File: config.mk
export PLATFORM = asap7
export DESIGN_NAME = button_conditioner
export DESIGN_NICKNAME = d
export VERILOG_FILES = /design/src/rtl/button_conditioner.sv
export SDC_FILE = /design/constraint.sdc
export NUM_CORES = 1
export LEC_CHECK = 0
export BUFFER_PORTS_ARGS = -buffer_cell BUFx4_ASAP7_75t_R
export CORE_ASPECT_RATIO = 0.6
export CORE_MARGIN = 1.2
export CORE_UTILIZATION = 45
export CORNER = TC
export CTS_CLUSTER_DIAMETER = 5
export DETAILED_ROUTE_END_ITERATION = 10
export PLACE_DENSITY = 0.73
export SKIP_LAST_GASP = 1
export SYNTH_ARGS = -nofsm -noshare
export SYNTH_HDL_FRONTEND = slang
export SYNTH_SLANG_ARGS = --single-unit
File: constraint.sdc
# times in ps, capacitances in fF
create_clock -name clk -period 580 [get_ports clk]
set_clock_uncertainty 5 [all_clocks]
set_input_delay 58 -clock clk [delete_from_list [all_inputs] [get_ports clk]]
set_output_delay 58 -clock clk [all_outputs]
set_load 1 [all_outputs]
File: src/rtl/button_conditioner.sv
// Push-button conditioner: debounces an already-synchronised level and emits
// single-cycle press, release and typematic repeat strobes.
module button_conditioner #(
  parameter int unsigned DEBOUNCE_CYCLES = 1000000,
  parameter int unsigned HOLD_CYCLES     = 50000000,
  parameter int unsigned REPEAT_CYCLES   = 10000000,
  parameter bit          REPEAT_EN       = 1'b1
) (
  input  logic clk,
  input  logic rst,
  input  logic sig_sync,
  output logic btn_level,
  output logic btn_press,
  output logic btn_release,
  output logic btn_repeat
);

  localparam int unsigned DEB_W    = $clog2(DEBOUNCE_CYCLES + 1);
  localparam int unsigned HOLD_MAX = (HOLD_CYCLES > REPEAT_CYCLES) ? HOLD_CYCLES : REPEAT_CYCLES;
  localparam int unsigned HOLD_W   = $clog2(HOLD_MAX + 1);

  localparam logic [DEB_W-1:0]  DEB_ONE   = DEB_W'(1);
  localparam logic [DEB_W-1:0]  DEB_LAST  = DEB_W'(DEBOUNCE_CYCLES);
  localparam logic [HOLD_W-1:0] HOLD_ONE  = HOLD_W'(1);
  localparam logic [HOLD_W-1:0] HOLD_LAST = HOLD_W'(HOLD_CYCLES);
  localparam logic [HOLD_W-1:0] RPT_LAST  = HOLD_W'(REPEAT_CYCLES);

  typedef enum logic [1:0] {
    S_RELEASED    = 2'd0,
    S_PRESS_CHK   = 2'd1,
    S_HELD        = 2'd2,
    S_RELEASE_CHK = 2'd3
  } state_e;

  state_e            state_q, state_d;
  logic [DEB_W-1:0]  deb_cnt_q, deb_cnt_d;
  logic [HOLD_W-1:0] hold_cnt_q, hold_cnt_d;
  logic              rpt_phase_q, rpt_phase_d;
  logic              level_q, level_d;
  logic              press_q, press_d;
  logic              release_q, release_d;
  logic              repeat_q, repeat_d;

  logic [DEB_W-1:0]  deb_inc;
  logic [HOLD_W-1:0] hold_inc;
  logic [HOLD_W-1:0] hold_target;
  logic              hold_hit;

  // State and counter register
  always_ff @(posedge clk or posedge rst) begin
    if (rst) begin
      state_q     <= S_RELEASED;
      deb_cnt_q   <= '0;
      hold_cnt_q  <= '0;
      rpt_phase_q <= 1'b0;
    end else begin
      state_q     <= state_d;
      deb_cnt_q   <= deb_cnt_d;
      hold_cnt_q  <= hold_cnt_d;
      rpt_phase_q <= rpt_phase_d;
    end
  end

  // Next-state and counter logic; every state entry clears the counters
  always_comb begin
    state_d     = state_q;
    deb_cnt_d   = deb_cnt_q;
    hold_cnt_d  = hold_cnt_q;
    rpt_phase_d = rpt_phase_q;
    deb_inc     = deb_cnt_q + DEB_ONE;
    hold_inc    = hold_cnt_q + HOLD_ONE;
    hold_target = rpt_phase_q ? RPT_LAST : HOLD_LAST;
    hold_hit    = 1'b0;

    case (state_q)
      S_RELEASED: begin
        if (sig_sync) begin
          if (DEB_ONE == DEB_LAST) begin
            state_d     = S_HELD;
            deb_cnt_d   = '0;
            hold_cnt_d  = '0;
            rpt_phase_d = 1'b0;
          end else begin
            state_d   = S_PRESS_CHK;
            deb_cnt_d = DEB_ONE;
          end
        end
      end

      S_PRESS_CHK: begin
        if (!sig_sync) begin
          state_d   = S_RELEASED;
          deb_cnt_d = '0;
        end else if (deb_inc == DEB_LAST) begin
          state_d     = S_HELD;
          deb_cnt_d   = '0;
          hold_cnt_d  = '0;
          rpt_phase_d = 1'b0;
        end else begin
          deb_cnt_d = deb_inc;
        end
      end

      S_HELD: begin
        if (!sig_sync) begin
          // Hold timing freezes here and restarts on any return to HELD
          if (DEB_ONE == DEB_LAST) begin
            state_d   = S_RELEASED;
            deb_cnt_d = '0;
          end else begin
            state_d   = S_RELEASE_CHK;
            deb_cnt_d = DEB_ONE;
          end
        end else if (hold_inc == hold_target) begin
          hold_hit    = 1'b1;
          hold_cnt_d  = '0;
          rpt_phase_d = 1'b1;
        end else begin
          hold_cnt_d = hold_inc;
        end
      end

      S_RELEASE_CHK: begin
        if (sig_sync) begin
          state_d     = S_HELD;
          deb_cnt_d   = '0;
          hold_cnt_d  = '0;
          rpt_phase_d = 1'b0;
        end else if (deb_inc == DEB_LAST) begin
          state_d   = S_RELEASED;
          deb_cnt_d = '0;
        end else begin
          deb_cnt_d = deb_inc;
        end
      end

      default: begin
        state_d     = S_RELEASED;
        deb_cnt_d   = '0;
        hold_cnt_d  = '0;
        rpt_phase_d = 1'b0;
      end
    endcase
  end

  // Output decode from the transition about to be taken
  always_comb begin
    level_d   = (state_d == S_HELD) || (state_d == S_RELEASE_CHK);
    press_d   = ((state_q == S_RELEASED) || (state_q == S_PRESS_CHK)) && (state_d == S_HELD);
    release_d = ((state_q == S_HELD) || (state_q == S_RELEASE_CHK)) && (state_d == S_RELEASED);
    repeat_d  = REPEAT_EN && hold_hit;
  end

  always_ff @(posedge clk or posedge rst) begin
    if (rst) begin
      level_q   <= 1'b0;
      press_q   <= 1'b0;
      release_q <= 1'b0;
      repeat_q  <= 1'b0;
    end else begin
      level_q   <= level_d;
      press_q   <= press_d;
      release_q <= release_d;
      repeat_q  <= repeat_d;
    end
  end

  assign btn_level   = level_q;
  assign btn_press   = press_q;
  assign btn_release = release_q;
  assign btn_repeat  = repeat_q;

endmodule
==> results of run 1 <==
-- state kept, by name, summed over array words and instances, names as in the netlist --
register and flops:
btn_press 1, deb_cnt_q 20, state_q 1, btn_release 1, rpt_phase_q 1, btn_repeat 1, btn_level 1, hold_cnt_q 26
-- area by class of cell --
| type | count | area (um2) | share of cell area |
|---|---|---|---|
| Multi-Input combinational cell | 230 | 24.84 | 0.4797 |
| Clock buffer | 7 | 0.7582 | 0.01464 |
| Sequential cell | 52 | 19.71 | 0.3806 |
| Timing Repair Buffer | 8 | 0.7873 | 0.01520 |
| Tap cell | 58 | 1.691 | 0.03266 |
| Tie cell | 52 | 2.274 | 0.04392 |
| Inverter | 37 | 1.633 | 0.03153 |
| Clock inverter | 1 | 0.08748 | 0.001689 |
-- logic make-up (layout without fill, tap and decap cells) --
group / Yosys count / in the layout / synth area share
AOI/OAI and AO/OA: 102 / 102 / 0.2464
xor gates and xnor gates: 12 / 12 / 0.04040
buffers and inverters: 56 / 53 / 0.07078
DFF: 52 / 52 / 0.4107
other: 1 / 52 / 0.0009113
and+or+nand+nor: 116 / 116 / 0.2309
-- how the worst min path moves through the flow --
stage                   from             to  slack, ps
4_1_cts             sig_sync      btn_press         16
3_3_place_gp   hold_cnt_q[8]  hold_cnt_q[8]         57
6_report            sig_sync      btn_press         18
2_1_floorplan  hold_cnt_q[8]  hold_cnt_q[8]         54
3_5_place_dp   hold_cnt_q[8]  hold_cnt_q[8]         58
5_1_grt             sig_sync      btn_press         14
-- layer usage --
metal	GRT usage	vias up	routed length, um
M7	0	-	0
M5	0.01490	4	12
M2	0.1867	1950	393
M4	0.01899	17	102
M6	0	0	1
M1	-	1252	-
M3	0.1130	231	391
-- through the flow --
step | cell area (um2) | setup WS [ps]
after floorplan | 50.23 | 126.1
after global placement | 50.94 | 61.82
after detailed placement | 50.94 | 52.88
after CTS | 51.79 | 46.03
after global routing | 51.79 | 26.13
final | 51.79 | 38.68
-- power groups by stage --
stage          combinational (mW)  clock (mW)  sequential [mW]
2_1_floorplan              0.0288           0           0.0797
3_3_place_gp               0.0282           0           0.0822
3_5_place_dp               0.0287           0           0.0823
4_1_cts                    0.0287      0.0596           0.0801
5_1_grt                    0.0305      0.0627           0.0807
6_report                   0.0289      0.0581           0.0802
-- layout by cell type (no fill, tap or decap), types with 7 or more instances in the layout --
master / instances
OR2x2: 8
OR4x1: 14
XNOR2x2: 9
DFFASRHQNx1: 52
INVx1: 36
AND2x2: 12
AO21x1: 22
NOR2x1: 16
OR3x1: 25
TIEHIx1: 52
OAI21x1: 25
AND3x1: 9
BUFx4: 11
OA21x2: 18
NAND2x1: 11
AO32x1: 9
OAI22x1: 7
OR5x1: 7
==> reports/results.txt, run 1 <==
Asr flop ratio synth -> 1.000
Post-CTS Resized -> 0
Post-detail-place hpwl -> 646.9 um
Clk Latency, worst-skew pair -> 60 ps
Flop-to-flop setup slack -> 39 ps
Max IR drop VDD -> 1.107 mV
Crit share post-route -> 0.9333
Vias in the first global route -> 2861
IO Pins -> 7
Power per cell area -> 3230 mW/mm2
Total setup buffers inserted after CTS -> 0
Max_slew headroom -> 0.2531
Crit-path slowest cell -> DFFASRHQNx1
Critical-path maximum fanout -> 12
GRT Util Overall -> 0.06778
Number of synthesized register bits -> 52
Sequential share of the synthesized area -> 0.4107
Die H -> 10.40 um
Antenna diodes -> 0
R2R Path Start -> hold_cnt_q[2]
Hold WC Path Type -> in2reg
CTS tree -> built
F_max -> 1847 MHz
Synth-to-layout area growth -> 7.899%
Largest delay share family, worst path -> simple AND/OR/NAND/NOR gates
Clk pwr share -> 0.347
Share of cells above drive strength 1 -> 0.2067
Routed vias -> 3454
First-pass GRT wire length -> 1435 um
Leakage -> 36.35 nW
Top FF cell, synth -> DFFASRHQNx1
NetSw -> 59.61 uW
CP Depth -> 8
Layout Cells excl Fill -> 445
Largest net degree at the start of global routing -> 53
Filler cells -> 507
Crit end category -> flip-flop
Clock sinks -> 52
Core Rows -> 29
Cell chain of the critical path -> OR5x1 > OR3x1 > NOR2x1 > XNOR2x2 > OR5x1 > OR5x1 > AND2x2 > AO32x1
Commonest cells post-synth -> DFFASRHQNx1, INVx1, OAI21x1, OR3x1, AO21x1
Least-Margin Pin Slew -> 239.0 ps
Root buffer cell -> BUFx4
Finished Core Util -> 0.4979
Cell Int Power -> 107.6 uW
RSZ-0062 raised after global routing -> no
NumNets Final -> 389
Detail Route Antenna Nets -> 0
Hold-fix buffers, CTS -> 0
Area of the core -> 104.0 um2
TNS Setup -> 0 ps
Comb pwr share -> 0.173
Gpl congestion -> 0.5993
Worst-case reg-to-reg path depth -> 8
Syn avg cell area -> 0.1416 um2
Count leader, synth -> DFFASRHQNx1
Dominant cell type by area after synthesis -> DFFASRHQNx1
Crit path from -> hold_cnt_q[2]
Fin crit period -> 541.3 ps
Buffers & Inverters on Critical Path -> 0
Initial Util -> 0.4614
Outcome -> complete, no violations
Distinct cells, synth -> 38
Reg power frac -> 0.480
Top cells by area, synth -> DFFASRHQNx1, OAI21x1, OR3x1, AO21x1, OA21x2
Slew Limit Fails -> 0
Max Cap Viol -> 0
Hold Slack -> 17.89 ps
IO buf count -> 6
Hold Fails Final Rpt -> 0
DIE WIDTH -> 15.73 um
DRC viols -> 0
# setup viols final -> 0
CTS Buffer Depth -> 2
Max stage delay on crit path -> 84 ps
CP Capture Point -> hold_cnt_q[22]
# H-tree levels -> 2
Post-Syn Instances -> 339
Required @ worst endpoint -> 630 ps
DRT iter0 DRCs -> 90
Hold path cells -> 2
Total power -> 167.3 uW
Worst setup SP type -> flip-flop
CTS buffer count -> 5
Arr. time, crit path -> 591 ps
Ys Warns -> 1
WL per Instance -> 2.025 um
Mapped Area -> 48.00 um2
CP Class -> reg2reg
Sw Ratio -> 0.3564
TritonRoute pass-1 iters -> 4
Cell count after placement -> 437
Clock slew at reported path FFs -> 29 ps
Wirelength, routed -> 901 um
Die area -> 163.6 um2
Crit-path most repeated cell -> OR5x1
Via density -> 7.762
GRT overflow -> 0
Synth top area share -> 0.4107
Reg2reg end -> hold_cnt_q[22]
Note: power is estimated with default switching activity, not from simulation.
==> run 2: changes to the inputs <==
--- a/config.mk
+++ b/config.mk
@@ -5,7 +5,7 @@
 export SDC_FILE = /design/constraint.sdc
 export NUM_CORES = 1
 export LEC_CHECK = 0
-export BUFFER_PORTS_ARGS = -buffer_cell BUFx4_ASAP7_75t_R
+export BUFFER_PORTS_ARGS = -buffer_cell BUFx2_ASAP7_75t_R
 export CORE_ASPECT_RATIO = 0.6
 export CORE_MARGIN = 1.2
 export CORE_UTILIZATION = 45
==> run 2 against run 1 <==
Final cell count is 0.22% lower. Sequential cell count did not move. Sequential share of layout area is 0.17 points higher. Non-clock buffer count unchanged. Maximum frequency decreased by 0.10%. Total power is 0.72% lower. Clock power is 2% lower. Critical path depth is the same. Worst setup slack got worse by 0.55 ps. Die area stayed put. Design area down 0.45%. Largest cell class unchanged.
==> reports/results.txt, run 2 (synthesis results as in run 1) <==
Post-CTS Resized -> 0
TNS Setup -> 0 ps
Max_slew headroom -> 0.2598
Fin crit period -> 541.9 ps
Clk pwr share -> 0.342
Power per cell area -> 3221 mW/mm2
CTS Buffer Depth -> 2
Gpl congestion -> 0.5897
Crit-path slowest cell -> DFFASRHQNx1
RSZ-0062 raised after global routing -> no
Cell chain of the critical path -> OR5x1 > OR3x1 > NOR2x1 > XNOR2x2 > OR5x1 > OR5x1 > AND2x2 > AO32x1
Leakage -> 35.82 nW
Critical-path maximum fanout -> 12
GRT overflow -> 0
Sw Ratio -> 0.3483
First-pass GRT wire length -> 1486 um
Busiest layer in global routing -> M2
Buffers & Inverters on Critical Path -> 0
Routed vias -> 3432
CTS buffer count -> 5
Least-Margin Pin Slew -> 236.9 ps
Hold Slack -> 17.66 ps
Register area -> 19.71 um2
Crit-path most repeated cell -> OR5x1
M4 Track Usage GR -> 0.02163
Commonest non-fill, non-tap cells in the layout -> DFFASRHQNx1, TIEHIx1, INVx1
Largest registers -> hold_cnt_q (26), deb_cnt_q (20)
Hold Fails Final Rpt -> 0
Worst-case reg-to-reg path depth -> 8
Filler cells -> 518
# setup viols final -> 0
Hold WC Path Type -> in2reg
Top reg by flops -> hold_cnt_q
Clock sinks -> 52
Hold-fix buffers, CTS -> 0
GR M2 Demand/Resource -> 0.1876
Placed cell areas -> 50.77 um2
CTS tree -> built
Post-detail-place hpwl -> 665.4 um
F_max -> 1845 MHz
Arr. time, crit path -> 590 ps
DIE WIDTH -> 15.73 um
Max reg flops -> 26
Cell count after placement -> 437
Total setup buffers inserted after CTS -> 0
Synth-to-layout area growth -> 7.413%
Core Rows -> 29
Crit end category -> flip-flop
DRC viols -> 0
Share of cells above drive strength 1 -> 0.2047
NumNets Final -> 389
DRT iter0 DRCs -> 70
NetSw -> 57.84 uW
Die H -> 10.40 um
Slew Limit Fails -> 0
Wirelength, routed -> 933 um
GRT Util Overall -> 0.06984
Max Cap Viol -> 0
CP Class -> reg2reg
Comb pwr share -> 0.174
Max IR drop VDD -> 1.298 mV
Largest net degree at the start of global routing -> 53
CP Depth -> 8
Root buffer cell -> BUFx4
Via density -> 7.730
Largest delay share family, worst path -> simple AND/OR/NAND/NOR gates
Area of the core -> 104.0 um2
Final instance area -> 51.55 um2
Clk Latency, worst-skew pair -> 59 ps
IO buf count -> 6
Vias in the first global route -> 2974
Outcome -> complete, no violations
Reg power frac -> 0.484
Die area -> 163.6 um2
# H-tree levels -> 2
Max stage delay on crit path -> 85 ps
Total power -> 166.1 uW
Global routing usage on M3 -> 0.1218
Initial Util -> 0.4614
Clock slew at reported path FFs -> 26 ps
TritonRoute pass-1 iters -> 3
Hold path cells -> 2
WL per Instance -> 2.101 um
Layout Cells excl Fill -> 444
Cell Int Power -> 108.2 uW
IO Pins -> 7
Detail Route Antenna Nets -> 0
Antenna diodes -> 0
Worst setup SP type -> flip-flop
Multi-input gate area -> 24.84 um2
Required @ worst endpoint -> 628 ps
Crit share post-route -> 0.9343
Flop-to-flop setup slack -> 38 ps
==> run 2: cell types whose count changed in the layout (fill, tap and decap cells not counted) <==
cell	change
BUFx4	-6
BUFx8	-1
BUFx10	+1
BUFx2	+6
INVx4	-1
==> run 2: path summary, 6_finish.rpt <==
kind                                    start              to
worst min-delay path                 sig_sync       btn_press
worst min register to register  hold_cnt_q[8]   hold_cnt_q[8]
max in group asynchronous                 rst   hold_cnt_q[4]
worst max register to register  hold_cnt_q[2]  hold_cnt_q[22]
min in group asynchronous                 rst    deb_cnt_q[7]
worst max-delay path            hold_cnt_q[2]  hold_cnt_q[22]
==> run 2: metrics by stage <==
step / setup slack (ps) / utilization
after floorplan: 126.1 / -
final: 38.13 / 0.4957
after global placement: 61.22 / 0.4881
after CTS: 43.90 / 0.4957
after detailed placement: 49.18 / 0.4881
after global routing: 27.19 / 0.4957
==> run 2: layer usage <==
metal	routed length (um)	up-vias	part of all wire
M7	0	-	0
M6	0	0	0
M5	9	2	0.0096
M4	92	17	0.099
M3	412	196	0.44
M2	418	1966	0.45
M1	-	1251	-
==> run 2: worst register-to-register path: cells and delay by family, from the launching register on <==
family                    cells  stage delay, ps
AOI/OAI and AO/OA             1              38
xor gates and xnor gates      1              41
and+or+nand+nor               6             369
DFF                           1              85
==> run 2: final cells by class <==
cell class	instances	area share
Timing Repair Buffer	8	0.01188
Clock buffer	7	0.01527
Tap cell	58	0.03281
Sequential cell	52	0.3824
Inverter	37	0.03167
Tie cell	52	0.04412
Multi-Input combinational cell	230	0.4819
==> run 2: power groups by stage <==
stage	Sequential, mW	Clock [mW]	Combinational, mW
floorplan	0.0797	0	0.0288
global placement	0.0822	0	0.0280
detailed placement	0.0824	0	0.0286
CTS	0.0802	0.0578	0.0287
global route	0.0809	0.0610	0.0306
finish	0.0803	0.0568	0.0290
==> run 3: changes to the inputs <==
--- a/config.mk
+++ b/config.mk
@@ -5,14 +5,14 @@
 export SDC_FILE = /design/constraint.sdc
 export NUM_CORES = 1
 export LEC_CHECK = 0
-export BUFFER_PORTS_ARGS = -buffer_cell BUFx2_ASAP7_75t_R
+export BUFFER_PORTS_ARGS = -buffer_cell BUFx4_ASAP7_75t_R
 export CORE_ASPECT_RATIO = 0.6
 export CORE_MARGIN = 1.2
-export CORE_UTILIZATION = 45
+export CORE_UTILIZATION = 30
 export CORNER = TC
 export CTS_CLUSTER_DIAMETER = 5
 export DETAILED_ROUTE_END_ITERATION = 10
-export PLACE_DENSITY = 0.73
+export PLACE_DENSITY = 0.56
 export SKIP_LAST_GASP = 1
 export SYNTH_ARGS = -nofsm -noshare
 export SYNTH_HDL_FRONTEND = slang
==> run 3 against run 2 <==
Maximum frequency up 4.9%. Worst setup slack better by 25 ps. Largest power group unchanged. Register-to-register slack better by 25 ps. Non-clock buffer count up 3. Largest cell class unchanged. Clock-buffer cell count up 1. Combinational power up 3%. Design area up 1.6%. Critical path depth unchanged. Utilization down 15 points.
==> reports/results.txt, run 3 (synthesis results as in run 1) <==
Outcome -> complete, no violations
NumNets Final -> 392
Routed vias -> 3424
Largest net degree at the start of global routing -> 53
Share of cells above drive strength 1 -> 0.2128
WL per Instance -> 2.076 um
Synth-to-layout area growth -> 9.144%
CP Class -> reg2reg
Required @ worst endpoint -> 630 ps
Power per cell area -> 3210 mW/mm2
Register area -> 19.71 um2
Area of the core -> 153.6 um2
Sw Ratio -> 0.3516
CTS buffer count -> 5
Core Rows -> 35
Busiest layer in global routing -> M2
Worst setup SP type -> flip-flop
Crit-path most repeated cell -> OR5x1
TNS Setup -> 0 ps
Max stage delay on crit path -> 89 ps
Total setup buffers inserted after CTS -> 0
Top reg by flops -> hold_cnt_q
Reg power frac -> 0.474
Critical-path maximum fanout -> 12
R2R Path Start -> hold_cnt_q[10]
Cell Int Power -> 109.0 uW
DRT iter0 DRCs -> 69
IO buf count -> 6
# setup viols final -> 0
Post-detail-place hpwl -> 689.3 um
GR M2 Demand/Resource -> 0.1460
Gpl congestion -> 0.5641
F_max -> 1936 MHz
Multi-input gate area -> 24.84 um2
Wirelength, routed -> 955 um
Hold WC Path Type -> in2reg
Die H -> 12.20 um
Min-delay src -> sig_sync
Slew Limit Fails -> 0
DRC viols -> 0
NetSw -> 59.12 uW
TritonRoute pass-1 iters -> 3
CTS tree -> built
Max Cap Viol -> 0
DIE WIDTH -> 18.73 um
Max_slew headroom -> 0.2575
Die area -> 228.4 um2
RSZ-0062 raised after global routing -> no
Root buffer cell -> BUFx4
Vias in the first global route -> 3009
Clk pwr share -> 0.348
Worst-case reg-to-reg path depth -> 8
Via density -> 7.443
Clock slew at reported path FFs -> 29 ps
Crit share post-route -> 0.8907
Hold Fails Final Rpt -> 0
Detail Route Antenna Nets -> 0
Clk Latency, worst-skew pair -> 59 ps
Largest registers -> hold_cnt_q (26), deb_cnt_q (20)
Crit path from -> hold_cnt_q[10]
Global routing usage on M3 -> 0.08827
Arr. time, crit path -> 567 ps
Max reg flops -> 26
Antenna diodes -> 0
Fin crit period -> 516.6 ps
Clock sinks -> 52
Flop-to-flop setup slack -> 63 ps
Initial Util -> 0.3125
Comb pwr share -> 0.178
Hold Slack -> 19.02 ps
Commonest non-fill, non-tap cells in the layout -> DFFASRHQNx1, TIEHIx1, INVx1
Post-CTS Resized -> 0
# H-tree levels -> 2
Hold-fix buffers, CTS -> 0
Crit-path slowest cell -> DFFASRHQNx1
Setup ws final -> 63.39 ps
Cell chain of the critical path -> OR4x1 > OR3x1 > NOR2x1 > XNOR2x2 > OR5x1 > OR5x1 > AND2x2 > AO32x1
Filler cells -> 735
M4 Track Usage GR -> 0.01218
Pre-CTS setup slack -> 68.22 ps
Crit end category -> flip-flop
Total power -> 168.2 uW
GRT overflow -> 0
Least-Margin Pin Slew -> 237.6 ps
Max IR drop VDD -> 1.217 mV
Leakage -> 36.74 nW
CTS Buffer Depth -> 2
GRT Util Overall -> 0.05200
First-pass GRT wire length -> 1554 um
Reg2reg end -> hold_cnt_q[12]
CP Capture Point -> hold_cnt_q[12]
IO Pins -> 7
==> run 3: cell type report <==
cell class	count	area share
Inverter	37	0.03117
Sequential cell	52	0.3763
Tap cell	70	0.03896
Clock buffer	8	0.01586
Tie cell	52	0.04342
Timing Repair Buffer	11	0.02004
Multi-Input combinational cell	230	0.4743
==> run 3: per-layer routing <==
layer | vias to the layer above | wire (um)
M1 | 1257 | -
M2 | 2010 | 460
M3 | 146 | 420
M4 | 11 | 62
M5 | 0 | 12
M6 | 0 | 0
M7 | - | 0
==> run 3: power by group through the flow <==
stage          Sequential (mW)  Combinational (mW)  Clock [mW]
2_1_floorplan           0.0797              0.0288           0
3_3_place_gp            0.0819              0.0295           0
3_5_place_dp            0.0818              0.0299           0
4_1_cts                 0.0797              0.0299      0.0598
5_1_grt                 0.0804              0.0317      0.0631
6_report                0.0798              0.0299      0.0585
==> run 3: worst max-delay path, delay by kind of cell (launching register included) <==
kind                      cells  cell delay [ps]
and+or+nand+nor               6              337
DFF                           1               89
xor gates and xnor gates      1               41
AOI/OAI and AO/OA             1               37
==> run 3: worst min-delay path by stage <==
stage                endpoint  slack, ps  cells after the start
2_1_floorplan   hold_cnt_q[8]         54                      1
3_3_place_gp   hold_cnt_q[25]         58                      1
3_5_place_dp   hold_cnt_q[25]         59                      1
4_1_cts             btn_press         17                      2
5_1_grt             btn_press         16                      2
6_report            btn_press         19                      2
==> run 3: stage by stage <==
stage / utilization / cell area [um2] / std cells
6_report: 0.3411 / 52.39 / 460
5_1_grt: 0.3411 / 52.39 / 460
2_1_floorplan: - / 50.23 / 390
3_5_place_dp: 0.3356 / 51.55 / 452
3_3_place_gp: 0.3356 / 51.55 / 452
4_1_cts: 0.3411 / 52.39 / 460
